<file path="config.mk">
export PLATFORM = ihp-sg13g2
export DESIGN_NAME = block_sf_48_sched
export DESIGN_NICKNAME = d
export VERILOG_FILES = /design/src/rtl/sf48_pkg.sv /design/src/rtl/sf48_scale_round.sv /design/src/rtl/block_sf_48_sched.sv
export SDC_FILE = /design/constraint.sdc
export NUM_CORES = 1
export LEC_CHECK = 0
export ABC_AREA = 1
export BUFFER_PORTS_ARGS = -buffer_cell sg13g2_buf_2
export CAP_MARGIN = 10
export CORE_ASPECT_RATIO = 0.7
export CORE_MARGIN = 22
export CORE_UTILIZATION = 55
export CTS_CLUSTER_SIZE = 5
export DETAILED_ROUTE_END_ITERATION = 10
export PLACE_DENSITY = 0.77
export SETUP_SLACK_MARGIN = 0.3
export SLEW_MARGIN = 15
export SYNTH_ARGS = -nofsm -noshare
export SYNTH_HDL_FRONTEND = slang
export SYNTH_SLANG_ARGS = --single-unit
</file>
<file path="constraint.sdc">
create_clock -name clock -period 3.6 [get_ports clock]
set_clock_uncertainty 0.05 [all_clocks]
set_input_delay 0.36 -clock clock [delete_from_list [all_inputs] [get_ports clock]]
set_output_delay 0.36 -clock clock [all_outputs]
set_load 0.1 [all_outputs]
</file>
<file path="src/rtl/sf48_pkg.sv">
// Shared definitions for the 48 kHz stereo sum/difference scaling stage.
//   W, KW        sample and gain widths
//   FRAC, ROUND  Q1.3 gain: round half up by adding ROUND, then shifting FRAC
//   MAXV, MINV   saturation limits of a W-bit signed result
//   state_t      sequencer states
//   sat_round()  round/shift/saturate of a full-width product
package sf48_pkg;

  localparam int W     = 18;
  localparam int KW    = 4;
  localparam int FRAC  = 3;
  localparam int ROUND = 4;
  localparam int PW    = W + KW + 1;
  localparam int MAXV  = (1 << (W - 1)) - 1;
  localparam int MINV  = -(1 << (W - 1));

  typedef enum logic [1:0] {
    IDLE = 2'd0,
    SUM  = 2'd1,
    DIFF = 2'd2
  } state_t;

  typedef struct packed {
    logic              sat;
    logic signed [W-1:0] val;
  } sr_t;

  // One guard bit above the product so the rounding add cannot wrap.
  function automatic sr_t sat_round(input logic signed [PW-1:0] prod);
    logic signed [PW:0] r;
    sr_t                res;
    r = (PW+1)'(prod) + (PW+1)'(ROUND);
    r = r >>> FRAC;
    if (r > (PW+1)'(MAXV)) begin
      res.sat = 1'b1;
      res.val = W'(MAXV);
    end else if (r < (PW+1)'(MINV)) begin
      res.sat = 1'b1;
      res.val = W'(MINV);
    end else begin
      res.sat = 1'b0;
      res.val = r[W-1:0];
    end
    return res;
  endfunction

endpackage

</file>
<file path="src/rtl/sf48_scale_round.sv">
// Combinational scale/round/saturate unit.
//   operand  in  W+1  signed sum or difference of the working pair
//   gain     in  KW   unsigned Q1.3 gain
//   result   out W    rounded, saturated product
//   sat      out 1    result was clipped
module sf48_scale_round
  import sf48_pkg::*;
(
  input  logic signed [W:0]    operand,
  input  logic        [KW-1:0] gain,
  output logic signed [W-1:0]  result,
  output logic                 sat
);

  logic signed [PW-1:0] prod;
  sr_t                  sr;

  always_comb begin
    // Gain is zero-extended before the signed multiply so 15 stays +15.
    prod   = PW'(operand) * $signed(PW'(gain));
    sr     = sat_round(prod);
    result = sr.val;
    sat    = sr.sat;
  end

endmodule

</file>
<file path="src/rtl/block_sf_48_sched.sv">
// Sequencer for the stereo sum/difference scaling stage. One LEFT/RIGHT pair
// is taken per sample tick; a single scale unit is used for (L+R)*Ks in SUM
// and (L-R)*Kd in DIFF.
//   clock, reset              clock; asynchronous active-low reset
//   in_valid/in_ready         1-deep input buffer handshake
//   LEFT, RIGHT               signed W-bit samples
//   Ks, Kd, cfg_load          gains captured into shadow registers
//   LI_in_LpR/ready_out_LpR   scaled L+R and its update pulse
//   LI_in_LmR/ready_out_LmR   scaled L-R and its update pulse
//   sat_flag                  sticky saturation indicator
//   underrun                  pulse: tick found the buffer empty
module block_sf_48_sched
  import sf48_pkg::*;
#(
  parameter int unsigned DIV = 1042
) (
  input  logic                clock,
  input  logic                reset,
  input  logic                in_valid,
  output logic                in_ready,
  input  logic signed [W-1:0] LEFT,
  input  logic signed [W-1:0] RIGHT,
  input  logic        [KW-1:0] Ks,
  input  logic        [KW-1:0] Kd,
  input  logic                cfg_load,
  output logic signed [W-1:0] LI_in_LpR,
  output logic signed [W-1:0] LI_in_LmR,
  output logic                ready_out_LpR,
  output logic                ready_out_LmR,
  output logic                sat_flag,
  output logic                underrun
);

  localparam int unsigned   CW   = $clog2(DIV);
  localparam logic [CW-1:0] LAST = CW'(DIV - 1);

  state_t              state, state_d;
  logic [CW-1:0]       cnt;
  logic                tick, start, load;
  logic                buf_full;
  logic signed [W-1:0] buf_l, buf_r, work_l, work_r;
  logic [KW-1:0]       ks_sh, kd_sh, ks_act, kd_act;
  logic signed [W:0]   operand;
  logic [KW-1:0]       gain;
  logic signed [W-1:0] result;
  logic                sat;

  assign tick     = (cnt == LAST);
  // Held low through SUM as well, so it rises only the cycle after SUM.
  assign in_ready = ~buf_full & (state != SUM);
  assign load     = in_valid & in_ready;

  always_ff @(posedge clock or negedge reset) begin
    if (!reset) state <= IDLE;
    else        state <= state_d;
  end

  always_comb begin
    state_d = state;
    start   = 1'b0;
    case (state)
      IDLE: if (tick) begin
        state_d = SUM;
        start   = 1'b1;
      end
      SUM:     state_d = DIFF;
      DIFF:    state_d = IDLE;
      default: state_d = IDLE;
    endcase
  end

  always_comb begin
    if (state == DIFF) begin
      operand = (W+1)'(work_l) - (W+1)'(work_r);
      gain    = kd_act;
    end else begin
      operand = (W+1)'(work_l) + (W+1)'(work_r);
      gain    = ks_act;
    end
  end

  sf48_scale_round u_scale (
    .operand (operand),
    .gain    (gain),
    .result  (result),
    .sat     (sat)
  );

  always_ff @(posedge clock or negedge reset) begin
    if (!reset) begin
      cnt           <= '0;
      buf_full      <= 1'b0;
      buf_l         <= '0;
      buf_r         <= '0;
      work_l        <= '0;
      work_r        <= '0;
      ks_sh         <= '0;
      kd_sh         <= '0;
      ks_act        <= '0;
      kd_act        <= '0;
      LI_in_LpR     <= '0;
      LI_in_LmR     <= '0;
      ready_out_LpR <= 1'b0;
      ready_out_LmR <= 1'b0;
      sat_flag      <= 1'b0;
      underrun      <= 1'b0;
    end else begin
      cnt <= tick ? '0 : cnt + CW'(1);

      if (cfg_load) begin
        ks_sh <= Ks;
        kd_sh <= Kd;
      end

      // A handshake in the SUM-entry cycle only happens with the buffer
      // already empty, so loading takes priority over freeing.
      if (load) begin
        buf_full <= 1'b1;
        buf_l    <= LEFT;
        buf_r    <= RIGHT;
      end else if (start) begin
        buf_full <= 1'b0;
      end

      if (start) begin
        ks_act <= cfg_load ? Ks : ks_sh;
        kd_act <= cfg_load ? Kd : kd_sh;
        if (buf_full) begin
          work_l <= buf_l;
          work_r <= buf_r;
        end
      end

      underrun      <= start & ~buf_full;
      ready_out_LpR <= (state == SUM);
      ready_out_LmR <= (state == DIFF);
      if (state == SUM)  LI_in_LpR <= result;
      if (state == DIFF) LI_in_LmR <= result;
      if ((state == SUM || state == DIFF) && sat) sat_flag <= 1'b1;
    end
  end

  tick_only_in_idle: assert property (
    @(posedge clock) disable iff (!reset) tick |-> state == IDLE
  ) else $error("tick outside IDLE");

endmodule

</file>
## Word-level counts from Yosys, hierarchy flattened

Cells that the tools add are included.

| operators by class | value |
|---|---|
| add/subtract/negate cells | 4 |
| multipliers | 1 |
| order comparisons | 2 |
| equality and inequality tests | 5 |
| muxes and demuxes | 13 |
| bitwise gates (word level) | 4 |
| reductions and logical operators | 5 |

Operators by type and width:

| operator | number |
|---|---|
| 19-bit 2-to-1 mux | 3 |
| 23-bit by 4-bit adder with 24-bit output, second input constant | 1 |
| 19-bit by 5-bit multiplier with 23-bit output | 1 |
| 21-bit by 18-bit greater-than comparator with 1-bit output, second input constant | 1 |
| 21-bit by 18-bit < comparator with 1-bit output, second input constant | 1 |
| 18-bit by 18-bit adder with 19-bit output | 1 |
| 18-bit by 18-bit subtractor with 19-bit output | 1 |
| 4-bit 2-to-1 mux | 3 |
| 11-bit by 1-bit adder with 11-bit output, second input constant | 1 |
| 11-bit == test, second input constant | 1 |
| 11-bit 2-to-1 mux | 1 |
| 1-bit 2-to-1 mux | 4 |
| 2-bit one-hot mux with 2 select lines | 1 |
| 1-bit AND | 3 |
| 2-bit by 1-bit == test with 1-bit output, second input constant | 1 |
| 2-bit == test, second input constant | 1 |
| 2-bit logical NOT | 1 |
| 2-bit 2-to-1 mux | 1 |
| 2-bit by 1-bit inequality test with 1-bit output, second input constant | 1 |
| 2-bit inequality test, second input constant | 1 |
| 2-bit AND reduction | 1 |
| 2-bit nonzero test | 1 |
| 1-bit logical AND | 1 |
| 1-bit logical OR | 1 |
| 1-bit inverter | 1 |

| storage, ports and cells | value |
|---|---|
| register bits after elaboration | 142 |
| input port bits | 48 |
| output and inout port bits | 41 |

## Depth between registers and ports, before layout

Gate-level depths: netlist of run 1.

| depth | value |
|---|---|
| word-level depth | 8 |
| mapped depth | 54 |
| gate-level depth less buffers | 51 |

## Modules after synthesis

A second synthesis of run 1 with hierarchy kept.

| unflattened totals | value |
|---|---|
| cell total of the unflattened synthesis | 1,288 |
| area total of the unflattened synthesis | 17,432.6 µm² |

Modules (own cells, without submodules):

| module | instances | cells an instance | area each (µm²) |
|---|---|---|---|
| block_sf_48_sched | 1 | 722 | 11,971.3 |
| sf48_scale_round | 1 | 566 | 5,461.3 |

## Worst setup path after synthesis of run 1

OpenSTA, ideal clock, no wires.

| timing | value |
|---|---|
| path type | reg2reg |
| start point | register state[0] |
| end point | register LI_in_LmR[10] |
| library setup time | 119 ps |
| arrival time | 3,712 ps |
| slack | -281 ps |
| stages on the path, launching flop included | 43 |
| path buffers | 3 |
| period minus slack after synthesis | 3,881 ps |
| cell sequence | dfrbpq_1 > inv_8 > nand2_2 > buf_8 > nand2_1 > nand2_2 > nand3_1 > a21oi_2 > xor2_1 > inv_2 > nor2_2 > nand2b_1 > nand3_1 > nand3_1 > nand3_1 > nand2b_2 > nand2_2 > o21ai_1 > (+7 left out) > nor2b_1 > nor2b_2 > nand2_2 > nor2_2 > nand2_2 > nor2_2 > nor2b_2 > nand2_1 > nor2_2 > nand2_2 > nand2_2 > nand2b_1 > nand2b_2 > buf_8 > buf_16 > nand2_2 > nand2_2 > nand2_2 |

| between the ends | value |
|---|---|
| cells in the longest elaborated chain, start to end | 7 |

RTL lines:

| item | line | RTL |
|---|---|---|
| from (decl) | block_sf_48_sched.sv:37 | `state_t state, state_d;` |
| from (signal assigned) | block_sf_48_sched.sv:55 | `else state <= state_d;` |
| 2-bit == test * | block_sf_48_sched.sv:73, block_sf_48_sched.sv:138 |  |
| 19-bit 2-to-1 mux / 4-bit 2-to-1 mux (equally long branches) | block_sf_48_sched.sv:73 | `if (state == DIFF) begin` |
| 19-bit by 5-bit multiplier with 23-bit output | sf48_scale_round.sv:20 | `prod = PW'(operand) * $signed(PW'(gain));` |
| 23-bit by 4-bit adder with 24-bit output | sf48_pkg.sv:32 | `r = (PW+1)'(prod) + (PW+1)'(ROUND);` |
| 21-bit by 18-bit < comparator with 1-bit output | sf48_pkg.sv:37 | `end else if (r < (PW+1)'(MINV)) begin` |
| 19-bit 2-to-1 mux | sf48_pkg.sv:37 |  |
| 19-bit 2-to-1 mux | sf48_pkg.sv:34 | `if (r > (PW+1)'(MAXV)) begin` |
| to (signal assigned) | block_sf_48_sched.sv:138 | `if (state == DIFF) LI_in_LmR <= result;` |
| to (decl) | block_sf_48_sched.sv:27 | `output logic signed [W-1:0] LI_in_LmR,` |

Every way passes the cells marked *; elsewhere a longest branch is shown, timed or not.
A chain may end at the register's enable or synchronous reset.

## Final worst setup path of run 1

| timing | value |
|---|---|
| start point | register work_r[0] |
| end point | register LI_in_LpR[11] |

| between the ends | value |
|---|---|
| cells in the longest elaborated chain, start to end | 7 |

RTL lines:

| item | line | RTL |
|---|---|---|
| from (decl) | block_sf_48_sched.sv:41 | `logic signed [W-1:0] buf_l, buf_r, work_l, work_r;` |
| from (signal assigned) | block_sf_48_sched.sv:130 | `work_r <= buf_r;` |
| 18-bit by 18-bit adder with 19-bit output / 18-bit by 18-bit subtractor with 19-bit output (equally long branches) | block_sf_48_sched.sv:77, block_sf_48_sched.sv:74 |  |
| 19-bit 2-to-1 mux * | block_sf_48_sched.sv:73 |  |
| 19-bit by 5-bit multiplier with 23-bit output * | sf48_scale_round.sv:20 |  |
| 23-bit by 4-bit adder with 24-bit output * | sf48_pkg.sv:32 |  |
| 21-bit by 18-bit < comparator with 1-bit output | sf48_pkg.sv:37 |  |
| 19-bit 2-to-1 mux | sf48_pkg.sv:37 |  |
| 19-bit 2-to-1 mux * | sf48_pkg.sv:34 |  |
| to (signal assigned) | block_sf_48_sched.sv:137 | `if (state == SUM) LI_in_LpR <= result;` |
| to (decl) | block_sf_48_sched.sv:26 | `output logic signed [W-1:0] LI_in_LpR,` |

Marked as above.

==> impl_results.html, run 1 <==
<table>
<tr><th>Metric</th><th>Value</th></tr>
<tr><th colspan="2">Pwr</th></tr>
<tr><td>Static Leakage</td><td>0.766 uW</td></tr>
<tr><td>IR Drop Worst-Case VDD</td><td>4.57 mV</td></tr>
<tr><td>Cell area power density</td><td>175 nW/um2</td></tr>
<tr><th colspan="2">Critical path</th></tr>
<tr><td>Worst-path maximum fanout</td><td>8</td></tr>
<tr><td>Nature of the critical path startpoint</td><td>flip-flop</td></tr>
<tr><td>Reg-to-reg slack, setup</td><td>-790 ps</td></tr>
<tr><td>Data arrival time at the worst-slack endpoint</td><td>4590 ps</td></tr>
<tr><td>Stage delay of the slowest cell on the critical path</td><td>200 ps</td></tr>
<tr><td>Worst setup path start</td><td>work_r[0]</td></tr>
<tr><td>Dominant cell type by count on the critical path</td><td>sg13g2_nand2_2</td></tr>
<tr><td>Slowest library cell on the worst path</td><td>sg13g2_dfrbpq_2</td></tr>
<tr><td>CP Capture Type</td><td>flip-flop</td></tr>
<tr><td>Category of the most critical setup path</td><td>flip-flop to flip-flop</td></tr>
<tr><td>Terminus of the critical flop-to-flop path</td><td>LI_in_LpR[11]</td></tr>
<tr><td>Logic depth of the worst register-to-register path</td><td>43</td></tr>
<tr><td>Reg2Reg Launch Point</td><td>work_r[0]</td></tr>
<tr><td>Required time at the endpoint of the critical path</td><td>3810 ps</td></tr>
<tr><th colspan="2">Global route</th></tr>
<tr><td>Initial antenna violation count</td><td>0</td></tr>
<tr><td>Combined global-route utilization of all metal layers</td><td>9.94%</td></tr>
<tr><td>Global-route wire length before repair</td><td>62.6 mm</td></tr>
<tr><td>Number of global-route vias before repair</td><td>10,400</td></tr>
<tr><td>Total global routing overflow</td><td>0</td></tr>
<tr><td>Pin count of the biggest net entering global routing</td><td>17</td></tr>
<tr><th colspan="2">Routing</th></tr>
<tr><td>Remaining DRCs</td><td>0</td></tr>
<tr><td>Remaining antenna violation count</td><td>0</td></tr>
<tr><td>Number of DRC violations after detailed-routing iteration 0</td><td>546</td></tr>
<tr><td>Via count</td><td>10,400</td></tr>
<tr><td>Routed wirelength normalized by instance count</td><td>20.2 um</td></tr>
<tr><td>Router iterations before antenna repair</td><td>4</td></tr>
<tr><td>Vias per inst</td><td>5.35</td></tr>
<tr><td>Wire length after detailed routing</td><td>39.1 mm</td></tr>
<tr><th colspan="2">Finish</th></tr>
<tr><td>Antenna Cells</td><td>0</td></tr>
<tr><td>Layout Area Growth over Synthesis</td><td>27.6%</td></tr>
<tr><td>Post-Layout Cell Count</td><td>1,940</td></tr>
<tr><td>Fraction of layout cells with a size suffix above 1</td><td>19.0%</td></tr>
<tr><td>Filler Cells Inserted</td><td>1,537</td></tr>
<tr><td>Final net count</td><td>1,976</td></tr>
<tr><th colspan="2">Hold path</th></tr>
<tr><td>Critical hold path startpoint</td><td>RIGHT[7]</td></tr>
<tr><td>Class of the tightest hold or removal check</td><td>input port to flip-flop</td></tr>
<tr><td>End point of the most critical hold path</td><td>buf_r[7]</td></tr>
<tr><td>Hold Path Depth</td><td>3</td></tr>
<tr><th colspan="2">Logic synthesis</th></tr>
<tr><td>Largest cells by area after synthesis</td><td>sg13g2_dfrbpq_1 (38%), sg13g2_nand2_1 (13%), sg13g2_nand2_2 (7.0%)</td></tr>
<tr><td>Commonest cells in the synthesized netlist</td><td>sg13g2_nand2_1 (336), sg13g2_inv_1 (159), sg13g2_dfrbpq_1 (142)</td></tr>
<tr><td>Portion of the post-synthesis area used by sequential elements</td><td>37.6%</td></tr>
<tr><td>Mean post-synth cell area</td><td>13.1 um2</td></tr>
<tr><td>Area fraction of the dominant cell type after synthesis</td><td>37.6%</td></tr>
<tr><td>Primary flip-flop cell chosen by synthesis mapping</td><td>sg13g2_dfrbpq_1</td></tr>
<tr><td>Net count after synthesis</td><td>1,454</td></tr>
<tr><td>Flip-flop and latch count after synthesis</td><td>142</td></tr>
<tr><td>Most frequently used cell type in the post-synthesis netlist</td><td>sg13g2_nand2_1</td></tr>
<tr><td>Cell type contributing the most total cell area after synthesis</td><td>sg13g2_dfrbpq_1</td></tr>
<tr><td>Synth warnings</td><td>1</td></tr>
<tr><td>Mapped Cells</td><td>1,406</td></tr>
<tr><td>Synth Cell Area</td><td>18,500 um2</td></tr>
<tr><td>Number of distinct library cell variants in the gate-level netlist after synthesis</td><td>36</td></tr>
<tr><th colspan="2">Place</th></tr>
<tr><td>IO buf count</td><td>88</td></tr>
<tr><td>Dpl cells</td><td>1,811</td></tr>
<tr><td>Hpwl dp</td><td>29.4 mm</td></tr>
<tr><td>Final weighted congestion of routability-driven global placement</td><td>0.521</td></tr>
<tr><td>Post-placement worst setup slack</td><td>-613 ps</td></tr>
<tr><th colspan="2">Floorplanning</th></tr>
<tr><td>Cell Rows</td><td>40</td></tr>
<tr><td>Core Footprint</td><td>33,100 um2</td></tr>
<tr><td>Floorplan die height</td><td>197 um</td></tr>
<tr><td>Tap cell count</td><td>0</td></tr>
<tr><td>Die span in x</td><td>263 um</td></tr>
<tr><td>Number of placed I/O pins</td><td>89</td></tr>
<tr><td>Initial standard-cell utilization of the core</td><td>55.8%</td></tr>
<tr><td>Die Footprint</td><td>51,900 um2</td></tr>
<tr><th colspan="2">STA</th></tr>
<tr><td>Setup violation total in the final timing report</td><td>37</td></tr>
<tr><td>Final WS setup</td><td>-787 ps</td></tr>
<tr><td>Final hold violations</td><td>0</td></tr>
<tr><td>Timing-limited maximum frequency</td><td>0.228 GHz</td></tr>
<tr><td>Number of max-fanout violations in the final report</td><td>1</td></tr>
<tr><td>Final critical delay including setup and external delays</td><td>4390 ps</td></tr>
<tr><td>Final period util</td><td>122%</td></tr>
<tr><td>RSZ-0062 raised after global routing</td><td>yes</td></tr>
<tr><td>Worst Max-Slew Pin Slew</td><td>392 ps</td></tr>
<tr><td>Slew margin rel.</td><td>84.4%</td></tr>
<tr><td>Final slew viol count</td><td>0</td></tr>
<tr><th colspan="2">Clock tree</th></tr>
<tr><td>Clk buf depth</td><td>3</td></tr>
<tr><td>Depth of the CTS H-tree</td><td>5</td></tr>
<tr><td>Clock insertion delay at the later pin of the skew report</td><td>370 ps</td></tr>
<tr><td>Root Buffer</td><td>sg13g2_buf_8</td></tr>
<tr><td>Clock tree from TritonCTS</td><td>done</td></tr>
<tr><td>Clock-pin slew on the worst setup and hold paths</td><td>30 ps</td></tr>
<tr><td>Hold buffer count at CTS</td><td>0</td></tr>
<tr><td>Number of buffers created by CTS</td><td>49</td></tr>
<tr><td>Clk sink count</td><td>142</td></tr>
<tr><th colspan="2">Outcome</th></tr>
<tr><td>Status</td><td>finished, violations left</td></tr>
<tr><td>Failing checks</td><td>max-fanout violations, negative setup slack</td></tr>
<tr><th colspan="2">Run</th></tr>
<tr><td>Max-cap viol count</td><td>0</td></tr>
</table>
==> cell families (layout without fill, tap and decap cells) <==
| logic type | count (synthesis) | after routing | share of synthesized area, % |
|---|---|---|---|
| flip-flops | 142 | 142 | 37.6 |
| multiplexers | 21 | 21 | 2.07 |
| buffers and inverters | 212 | 746 | 8.84 |
| XOR/XNOR | 111 | 111 | 8.72 |
| AND/OR/NAND/NOR | 793 | 793 | 36.3 |
| AO/OA/AOI/OAI | 127 | 127 | 6.42 |
==> how the worst max path moves through the flow <==
stage | cells after the start | to | slack [ps]
floorplan | 43 | LI_in_LpR[15] | -240
global placement | 47 | LI_in_LpR[12] | -470
detailed placement | 47 | LI_in_LpR[11] | -610
CTS | 43 | LI_in_LpR[11] | -490
global route | 45 | LI_in_LpR[6] | -1090
finish | 43 | LI_in_LpR[11] | -790
==> stage by stage <==
| stage | util (%) | power [uW] | hold WS, ps | TNS (ps) | area, um2 |
|---|---|---|---|---|---|
| after floorplan | - | 2140 | 198 | -7180 | 18500 |
| after global placement | 64.4 | 2190 | 211 | -16460 | 21300 |
| after detailed placement | 64.4 | 2190 | 224 | -20910 | 21300 |
| after CTS | 70.6 | 4120 | 72.4 | -16740 | 23400 |
| after global routing | 71.2 | 4210 | 76.1 | -39260 | 23600 |
| final | 71.2 | 4110 | 115 | -27800 | 23600 |
==> placed cells by master, fill, tap and decap left out, types with 40 or more instances in the layout <==
cell	count
sg13g2_xnor2_1	71
sg13g2_o21ai_1	45
sg13g2_buf_1	404
sg13g2_nand3_1	102
sg13g2_buf_2	104
sg13g2_inv_1	170
sg13g2_nor2_1	117
sg13g2_nand2_1	303
sg13g2_xor2_1	40
sg13g2_dfrbpq_1	138
sg13g2_nand2_2	152
sg13g2_a21oi_1	70
==> routing by layer <==
metal,wire [um],track usage (%),part of all wire (%)
Metal3,17300,16.3,44
Metal5,0,0,0
Metal4,1880,0.269,4.8
Metal2,19900,24.0,51
==> final cells by class <==
type                            count  area [um2]  share of cell area (%)
Inverter                          169         969                    4.11
Clock inverter                     14        76.2                   0.323
Multi-Input combinational cell   1052       10100                    42.7
Sequential cell                   142        6960                    29.5
Clock buffer                       49        1500                    6.38
Timing Repair Buffer              514        4000                    17.0
==> worst max-delay path, delay by kind of cell (launching register included) <==
family,cells,cell delay (ps)
DFF,1,200
xor gates and xnor gates,5,800
and+or+nand+nor,30,2490
buffers and inverters,8,740
==> state kept, by name, indices dropped and copies added (netlist names), 11 cells and up <==
register,flops
work_r,18
LI_in_LpR,18
buf_l,18
LI_in_LmR,18
buf_r,18
cnt,11
work_l,18
==> timing repair <==
| item | CTS | global route |
|---|---|---|
| endpoints found under the setup margin | 37 | 37 |
| hold endpoints to repair | 0 | 0 |
| resized for setup | 23 | 25 |
| setup buffers | 53 | 13 |
| pin swaps | 34 | 33 |
==> power breakdown <==
| part | switching [uW] | internal (uW) |
|---|---|---|
| clock network | 612 | 1330 |
| registers | 2.84 | 2090 |
| logic | 45.6 | 28.7 |
Note: power is estimated with default switching activity, not from simulation.
==> run 2: changes to the inputs <==
CELL_PAD_IN_SITES_DETAIL_PLACEMENT = 0   (was default)
CELL_PAD_IN_SITES_GLOBAL_PLACEMENT = 1   (was default)
CORE_UTILIZATION = 43   (was 55)
PLACE_DENSITY = 0.81   (was 0.77)
TNS_END_PERCENT = 20   (was default)
==> impl_results.html, run 2 (same netlist as run 1, synthesis figures left out) <==
<table>
<tr><th>Metric</th><th>Value</th></tr>
<tr><th colspan="2">Outcome</th></tr>
<tr><td>Status</td><td>finished, violations left</td></tr>
<tr><td>Failing checks</td><td>max-fanout violations, negative setup slack</td></tr>
<tr><th colspan="2">Critical path</th></tr>
<tr><td>CP Capture Type</td><td>flip-flop</td></tr>
<tr><td>Logic depth of the worst register-to-register path</td><td>43 (unchanged)</td></tr>
<tr><td>Reg2Reg Launch Point</td><td>state[0]</td></tr>
<tr><td>End point of the critical path</td><td>LI_in_LmR[6]</td></tr>
<tr><td>Dominant cell type by count on the critical path</td><td>sg13g2_buf_1</td></tr>
<tr><td>Stage delay of the slowest cell on the critical path</td><td>240 ps (+40 ps)</td></tr>
<tr><td>Worst setup path start</td><td>state[0]</td></tr>
<tr><td>Category of the most critical setup path</td><td>flip-flop to flip-flop</td></tr>
<tr><td>Reg-to-reg slack, setup</td><td>-820 ps (-30 ps)</td></tr>
<tr><td>Data arrival time at the worst-slack endpoint</td><td>4630 ps (+40 ps)</td></tr>
<tr><td>Required time at the endpoint of the critical path</td><td>3800 ps (about the same)</td></tr>
<tr><td>Slowest library cell on the worst path</td><td>sg13g2_xor2_1</td></tr>
<tr><td>Worst-path maximum fanout</td><td>5 (-3)</td></tr>
<tr><td>Nature of the critical path startpoint</td><td>flip-flop</td></tr>
<tr><td>Terminus of the critical flop-to-flop path</td><td>LI_in_LmR[6]</td></tr>
<tr><th colspan="2">Global route</th></tr>
<tr><td>Initial antenna violation count</td><td>0 (unchanged)</td></tr>
<tr><td>Combined global-route utilization of all metal layers</td><td>8.27% (-1.7 points)</td></tr>
<tr><td>Total global routing overflow</td><td>0 (unchanged)</td></tr>
<tr><td>Global-route wire length before repair</td><td>63.8 mm (+1.9%)</td></tr>
<tr><td>Number of global-route vias before repair</td><td>10,500 (+1.7%)</td></tr>
<tr><td>Pin count of the biggest net entering global routing</td><td>17 (unchanged)</td></tr>
<tr><th colspan="2">Finish</th></tr>
<tr><td>Post-Layout Cell Count</td><td>1,982 (+2.2%)</td></tr>
<tr><td>Commonest non-fill, non-tap cell in the layout</td><td>sg13g2_buf_1</td></tr>
<tr><td>Final instance area</td><td>24,000 um2 (+1.6%)</td></tr>
<tr><td>Final core utilization</td><td>56.9% (-14 points)</td></tr>
<tr><td>Fraction of layout cells with a size suffix above 1</td><td>19.6% (+0.61 points)</td></tr>
<tr><td>Top library cells by usage in the layout, fill and taps aside</td><td>sg13g2_buf_1 (434), sg13g2_nand2_1 (288), sg13g2_inv_1 (172)</td></tr>
<tr><td>Layout Area Growth over Synthesis</td><td>29.6%</td></tr>
<tr><td>Final net count</td><td>2,018 (+2.1%)</td></tr>
<tr><td>Antenna Cells</td><td>0 (unchanged)</td></tr>
<tr><th colspan="2">Clock tree</th></tr>
<tr><td>Clk buf depth</td><td>3 (unchanged)</td></tr>
<tr><td>Clk sink count</td><td>142 (unchanged)</td></tr>
<tr><td>Clock-pin slew on the worst setup and hold paths</td><td>20 ps (about the same)</td></tr>
<tr><td>Depth of the CTS H-tree</td><td>5 (unchanged)</td></tr>
<tr><td>Root Buffer</td><td>sg13g2_buf_8</td></tr>
<tr><td>Number of buffers created by CTS</td><td>49 (unchanged)</td></tr>
<tr><td>Clock tree from TritonCTS</td><td>done</td></tr>
<tr><td>Clock insertion delay at the later pin of the skew report</td><td>370 ps (about the same)</td></tr>
<tr><th colspan="2">Hold path</th></tr>
<tr><td>Class of the tightest hold or removal check</td><td>input port to flip-flop</td></tr>
<tr><th colspan="2">Routing</th></tr>
<tr><td>Vias per inst</td><td>5.13 (-4.2%)</td></tr>
<tr><td>Via count</td><td>10,200 (-2.2%)</td></tr>
<tr><td>Remaining DRCs</td><td>0 (unchanged)</td></tr>
<tr><td>Metal4 layer wire length in the routed design</td><td>985 um (-48%)</td></tr>
<tr><td>Remaining antenna violation count</td><td>0 (unchanged)</td></tr>
<tr><td>Wire length after detailed routing</td><td>39.8 mm (+1.7%)</td></tr>
<tr><td>Length of routed wiring on Metal2</td><td>20.7 mm (+4.0%)</td></tr>
<tr><td>Length of routed Metal3 wiring</td><td>18.1 mm (+4.3%)</td></tr>
<tr><td>Routed wirelength normalized by instance count</td><td>20.1 um (-0.49%)</td></tr>
<tr><td>Number of DRC violations after detailed-routing iteration 0</td><td>421 (-23%)</td></tr>
<tr><td>Router iterations before antenna repair</td><td>4 (unchanged)</td></tr>
<tr><th colspan="2">Floorplanning</th></tr>
<tr><td>Floorplan die height</td><td>217 um (+10%)</td></tr>
<tr><td>Cell Rows</td><td>45 (+13%)</td></tr>
<tr><td>Number of placed I/O pins</td><td>89 (unchanged)</td></tr>
<tr><td>Tap cell count</td><td>0 (unchanged)</td></tr>
<tr><td>Core Footprint</td><td>42,100 um2 (+27%)</td></tr>
<tr><td>Die span in x</td><td>292 um (+11%)</td></tr>
<tr><td>Die Footprint</td><td>63,400 um2 (+22%)</td></tr>
<tr><td>Initial standard-cell utilization of the core</td><td>43.9% (-12 points)</td></tr>
<tr><th colspan="2">STA</th></tr>
<tr><td>Final critical delay including setup and external delays</td><td>4420 ps (+33.4 ps)</td></tr>
<tr><td>RSZ-0062 raised after global routing</td><td>yes</td></tr>
<tr><td>Worst Max-Slew Pin Slew</td><td>371 ps (-20.4 ps)</td></tr>
<tr><td>Final WS setup</td><td>-821 ps (-33.4 ps)</td></tr>
<tr><td>Final slew viol count</td><td>0 (unchanged)</td></tr>
<tr><td>Final hold violations</td><td>0 (unchanged)</td></tr>
<tr><td>Setup violation total in the final timing report</td><td>37 (unchanged)</td></tr>
<tr><td>Number of max-fanout violations in the final report</td><td>1 (unchanged)</td></tr>
<tr><td>Slew margin rel.</td><td>85.2% (+0.82 points)</td></tr>
<tr><td>Timing-limited maximum frequency</td><td>0.226 GHz (-0.76%)</td></tr>
<tr><td>Final period util</td><td>123% (+0.93 points)</td></tr>
<tr><th colspan="2">Pwr</th></tr>
<tr><td>Total power</td><td>4120 uW (about the same)</td></tr>
<tr><td>IR Drop Worst-Case VDD</td><td>3.65 mV (-20%)</td></tr>
<tr><td>Static Leakage</td><td>1.28 uW (+67%)</td></tr>
<tr><td>Cell area power density</td><td>172 nW/um2 (-1.5%)</td></tr>
<tr><th colspan="2">Run</th></tr>
<tr><td>Max-cap viol count</td><td>0 (unchanged)</td></tr>
<tr><th colspan="2">Place</th></tr>
<tr><td>Final weighted congestion of routability-driven global placement</td><td>0.498 (-4.4%)</td></tr>
<tr><td>Post-placement cell area</td><td>21,500 um2 (+1.0%)</td></tr>
<tr><td>Hpwl dp</td><td>31.1 mm (+5.8%)</td></tr>
<tr><td>Dpl cells</td><td>1,841 (+1.7%)</td></tr>
<tr><td>IO buf count</td><td>88 (unchanged)</td></tr>
</table>
-- run 2: changes by cell type in the layout (fill, tap and decap cells not counted), moves of 3 or more --
cell / change
sg13g2_nor2_1: +3
sg13g2_buf_1: +30
sg13g2_nor2_2: -3
sg13g2_buf_2: +11
sg13g2_nand2_1: -15
sg13g2_nand2_2: +15
-- run 2: critical path, delay by kind of cell (launching register included) --
kind                   cells  cell delay, ps
AO/OA/AOI/OAI              1             160
XOR/XNOR                   7            1150
buffers and inverters     19            1340
flip-flops                 1             210
AND/OR/NAND/NOR           16            1370
-- run 2: final cells by class --
cell class,instances,area (um2)
fill,2382,18200
multi-input combinational,1052,10100
sequential,142,6960
timing repair buffer,556,4350
clock buffer,49,1500
inverter,169,965
clock inverter,14,76.2
-- run 2: worst min path at each step --
stage | from | cells after the start | slack [ps] | to
4_1_cts | LEFT[15] | 3 | 90 | buf_l[15]
5_1_grt | LEFT[16] | 3 | 80 | buf_l[16]
6_report | LEFT[16] | 3 | 120 | buf_l[16]
2_1_floorplan | cnt[0] | 1 | 200 | cnt[0]
3_5_place_dp | cnt[7] | 1 | 230 | cnt[7]
3_3_place_gp | cnt[0] | 1 | 210 | cnt[0]
-- run 2: routing by layer --
metal	global-route usage (%)	share of wire [%]
Metal2	19.2	52
Metal3	14.1	45
Metal4	0.264	2.5
Metal5	0	0.0050
-- run 2: what timing repair did --
action / CTS / global route
setup buffers: 71 / 7
pin swaps: 45 / 39
endpoints found under the setup margin: 37 / 37
hold buffers: 0 / 0
resized for setup: 45 / 25
-- run 2: report_power, final --
part,switching [uW],internal [uW],total (uW)
registers,2.73,2090,2100
logic,47.4,29.9,77.5
clock network,614,1330,1940
-- run 2: through the flow --
| step | hold slack, ps | TNS, ps | setup WS, ps |
|---|---|---|---|
| floorplan | 198 | -7490 | -250 |
| global placement | 211 | -23080 | -674 |
| detailed placement | 232 | -26070 | -744 |
| CTS | 87.7 | -17730 | -502 |
| global route | 82.0 | -39390 | -1150 |
| finish | 121 | -24750 | -821 |
==> run 3: changes to the inputs <==
ABC_CLOCK_PERIOD_IN_PS = 3600   (was default)
CTS_CLUSTER_DIAMETER = 40   (was default)
MAX_ROUTING_LAYER = Metal4   (was default)
==> impl_results.html, run 3 (same netlist as run 1, synthesis figures left out) <==
<table>
<tr><th>Metric</th><th>Value</th></tr>
<tr><th colspan="2">Outcome</th></tr>
<tr><td>Status</td><td>finished, violations left</td></tr>
<tr><td>Failing checks</td><td>max-fanout violations, negative setup slack</td></tr>
<tr><th colspan="2">Finish</th></tr>
<tr><td>Filler Cells Inserted</td><td>2,382 (unchanged)</td></tr>
<tr><td>Area of the multi-input gates</td><td>10,100 um2 (unchanged)</td></tr>
<tr><td>Commonest non-fill, non-tap cell in the layout</td><td>sg13g2_buf_1</td></tr>
<tr><td>Fraction of layout cells with a size suffix above 1</td><td>19.6% (unchanged)</td></tr>
<tr><td>Antenna Cells</td><td>0 (unchanged)</td></tr>
<tr><td>Layout Area Growth over Synthesis</td><td>29.6% (unchanged)</td></tr>
<tr><td>FF/Latch Area</td><td>6960 um2 (unchanged)</td></tr>
<tr><td>Top library cells by usage in the layout, fill and taps aside</td><td>sg13g2_buf_1 (434), sg13g2_nand2_1 (288), sg13g2_inv_1 (172)</td></tr>
<tr><td>Final net count</td><td>2,018 (unchanged)</td></tr>
<tr><td>Final instance area</td><td>24,000 um2 (unchanged)</td></tr>
<tr><th colspan="2">STA</th></tr>
<tr><td>Worst Max-Slew Pin Slew</td><td>373 ps (+1.21 ps)</td></tr>
<tr><td>Setup violation total in the final timing report</td><td>37 (unchanged)</td></tr>
<tr><td>Slew margin rel.</td><td>85.1% (about the same)</td></tr>
<tr><td>Final hold violations</td><td>0 (unchanged)</td></tr>
<tr><td>Final worst hold slack</td><td>118 ps (-2.69 ps)</td></tr>
<tr><td>Timing-limited maximum frequency</td><td>0.224 GHz (-1.0%)</td></tr>
<tr><td>Final period util</td><td>124% (+1.3 points)</td></tr>
<tr><td>RSZ-0062 raised after global routing</td><td>yes</td></tr>
<tr><td>Final critical delay including setup and external delays</td><td>4470 ps (+45.5 ps)</td></tr>
<tr><td>Number of max-fanout violations in the final report</td><td>1 (unchanged)</td></tr>
<tr><td>Final WS setup</td><td>-866 ps (-45.5 ps)</td></tr>
<tr><td>Final slew viol count</td><td>0 (unchanged)</td></tr>
<tr><th colspan="2">Floorplanning</th></tr>
<tr><td>Core Footprint</td><td>42,100 um2 (unchanged)</td></tr>
<tr><td>Initial standard-cell utilization of the core</td><td>43.9% (unchanged)</td></tr>
<tr><td>Floorplan die height</td><td>217 um (unchanged)</td></tr>
<tr><td>Cell Rows</td><td>45 (unchanged)</td></tr>
<tr><td>Number of placed I/O pins</td><td>89 (unchanged)</td></tr>
<tr><td>Tap cell count</td><td>0 (unchanged)</td></tr>
<tr><td>Die span in x</td><td>292 um (unchanged)</td></tr>
<tr><td>Die Footprint</td><td>63,400 um2 (unchanged)</td></tr>
<tr><th colspan="2">Clock tree</th></tr>
<tr><td>Root Buffer</td><td>sg13g2_buf_8</td></tr>
<tr><td>Clk buf depth</td><td>3 (unchanged)</td></tr>
<tr><td>Depth of the CTS H-tree</td><td>5 (unchanged)</td></tr>
<tr><td>Clock-pin slew on the worst setup and hold paths</td><td>30 ps (about the same)</td></tr>
<tr><td>Number of buffers created by CTS</td><td>49 (unchanged)</td></tr>
<tr><td>Clock tree from TritonCTS</td><td>done</td></tr>
<tr><td>Clock insertion delay at the later pin of the skew report</td><td>370 ps (about the same)</td></tr>
<tr><td>Clk sink count</td><td>142 (unchanged)</td></tr>
<tr><th colspan="2">Place</th></tr>
<tr><td>IO buf count</td><td>88 (unchanged)</td></tr>
<tr><td>Hpwl dp</td><td>31.1 mm (unchanged)</td></tr>
<tr><td>Final weighted congestion of routability-driven global placement</td><td>0.617 (+24%)</td></tr>
<tr><td>Post-placement cell area</td><td>21,500 um2 (unchanged)</td></tr>
<tr><th colspan="2">Routing</th></tr>
<tr><td>Routed wirelength normalized by instance count</td><td>20.1 um (+0.14%)</td></tr>
<tr><td>Vias per inst</td><td>5.13 (about the same)</td></tr>
<tr><td>Wire length after detailed routing</td><td>39.8 mm (+0.14%)</td></tr>
<tr><td>Remaining DRCs</td><td>0 (unchanged)</td></tr>
<tr><td>Length of routed wiring on Metal2</td><td>20.9 mm (+0.62%)</td></tr>
<tr><td>Router iterations before antenna repair</td><td>6 (+2)</td></tr>
<tr><td>Remaining antenna violation count</td><td>0 (unchanged)</td></tr>
<tr><td>Number of DRC violations after detailed-routing iteration 0</td><td>403 (-4.3%)</td></tr>
<tr><td>Metal4 layer wire length in the routed design</td><td>905 um (-8.1%)</td></tr>
<tr><td>Length of routed Metal3 wiring</td><td>18.1 mm (about the same)</td></tr>
<tr><td>Via count</td><td>10,200 (+0.059%)</td></tr>
<tr><th colspan="2">Hold path</th></tr>
<tr><td>Class of the tightest hold or removal check</td><td>input port to flip-flop</td></tr>
<tr><th colspan="2">Critical path</th></tr>
<tr><td>Required time at the endpoint of the critical path</td><td>3810 ps (about the same)</td></tr>
<tr><td>Data arrival time at the worst-slack endpoint</td><td>4670 ps (+40 ps)</td></tr>
<tr><td>Dominant cell type by count on the critical path</td><td>sg13g2_buf_1</td></tr>
<tr><td>Stage delay of the slowest cell on the critical path</td><td>240 ps (about the same)</td></tr>
<tr><td>CP Capture Type</td><td>flip-flop</td></tr>
<tr><td>Category of the most critical setup path</td><td>flip-flop to flip-flop</td></tr>
<tr><td>Nature of the critical path startpoint</td><td>flip-flop</td></tr>
<tr><td>Slowest library cell on the worst path</td><td>sg13g2_xor2_1</td></tr>
<tr><td>Worst-path maximum fanout</td><td>3 (-2)</td></tr>
<tr><th colspan="2">Global route</th></tr>
<tr><td>Global-route wire length before repair</td><td>63.8 mm (+0.12%)</td></tr>
<tr><td>Number of global-route vias before repair</td><td>10,600 (+0.63%)</td></tr>
<tr><td>Initial antenna violation count</td><td>0 (unchanged)</td></tr>
<tr><td>Metal2 capacity usage during global routing</td><td>19.2% (+0.027 points)</td></tr>
<tr><td>Pin count of the biggest net entering global routing</td><td>17 (unchanged)</td></tr>
<tr><td>Combined global-route utilization of all metal layers</td><td>11.4% (+3.2 points)</td></tr>
<tr><td>Metal4 global-route usage</td><td>0.271% (+0.0068 points)</td></tr>
<tr><td>Total global routing overflow</td><td>0 (unchanged)</td></tr>
<tr><td>Busiest grt layer</td><td>Metal2</td></tr>
<tr><td>Fraction of Metal3 tracks used by global routing</td><td>14.1% (about the same)</td></tr>
<tr><th colspan="2">Run</th></tr>
<tr><td>Max-cap viol count</td><td>0 (unchanged)</td></tr>
<tr><th colspan="2">Pwr</th></tr>
<tr><td>Cell area power density</td><td>172 nW/um2 (about the same)</td></tr>
<tr><td>IR Drop Worst-Case VDD</td><td>3.70 mV (+1.3%)</td></tr>
<tr><td>Static Leakage</td><td>1.28 uW (unchanged)</td></tr>
</table>
-- run 3: cell counts in the layout (fill, tap and decap cells not counted) --
No cell type changed its count.
-- run 3: layout make-up --
cell class	instances	share of cell area (%)
Inverter	169	4.03
Multi-Input combinational cell	1052	42.2
Timing Repair Buffer	556	18.2
Clock inverter	14	0.318
Sequential cell	142	29.1
Clock buffer	49	6.28
-- run 3: per-layer routing --
metal	vias up	share of wire [%]
Metal5	-	0
Metal4	0	2.3
Metal3	147	45
Metal2	4413	52
Metal1	5609	-
-- run 3: path summary, 6_finish.rpt --
| kind | start | endpoint | slack, ps | depth (start not counted) |
|---|---|---|---|---|
| min in group asynchronous | reset | kd_act[3] | 190 | 1 |
| setup / recovery | work_r[1] | LI_in_LmR[6] | -870 | 44 |
| max in group asynchronous | reset | work_l[9] | 2340 | 5 |
| hold / removal | LEFT[15] | buf_l[15] | 120 | 3 |
| hold reg to reg | sat_flag | sat_flag | 230 | 1 |
| setup reg to reg | work_r[1] | LI_in_LmR[6] | -870 | 44 |
-- run 3: critical path, delay by kind of cell, from the launching register on --
family | cells | cell delay, ps
AO/OA/AOI/OAI | 1 | 150
XOR/XNOR | 7 | 1160
buffers and inverters | 20 | 1450
flip-flops | 1 | 180
AND/OR/NAND/NOR | 16 | 1330
-- run 3: through the flow --
step / total power [uW] / worst slack (ps) / instances / util [%] / setup TNS [ps]
floorplan: 2140 / -250 / 1406 / - / -7490
global placement: 2190 / -674 / 1841 / 51.1 / -23080
detailed placement: 2190 / -744 / 1841 / 51.1 / -26070
CTS: 4130 / -502 / 1975 / 56.5 / -17730
global route: 4220 / -1150 / 1982 / 56.9 / -39380
finish: 4120 / -866 / 1982 / 56.9 / -26050
-- run 3: report_power, final --
part / switching [uW] / total, uW / internal, uW
clock: 613 / 1940 / 1330
sequential: 2.68 / 2100 / 2090
combinational: 47.4 / 77.5 / 29.9
total: 663 / 4120 / 3450
-- run 3: what timing repair did --
action	in CTS	in global routing
pin swaps	45	39
hold buffers	0	0
setup buffers	71	7
gates resized for setup	45	25
setup endpoints to repair	37	37
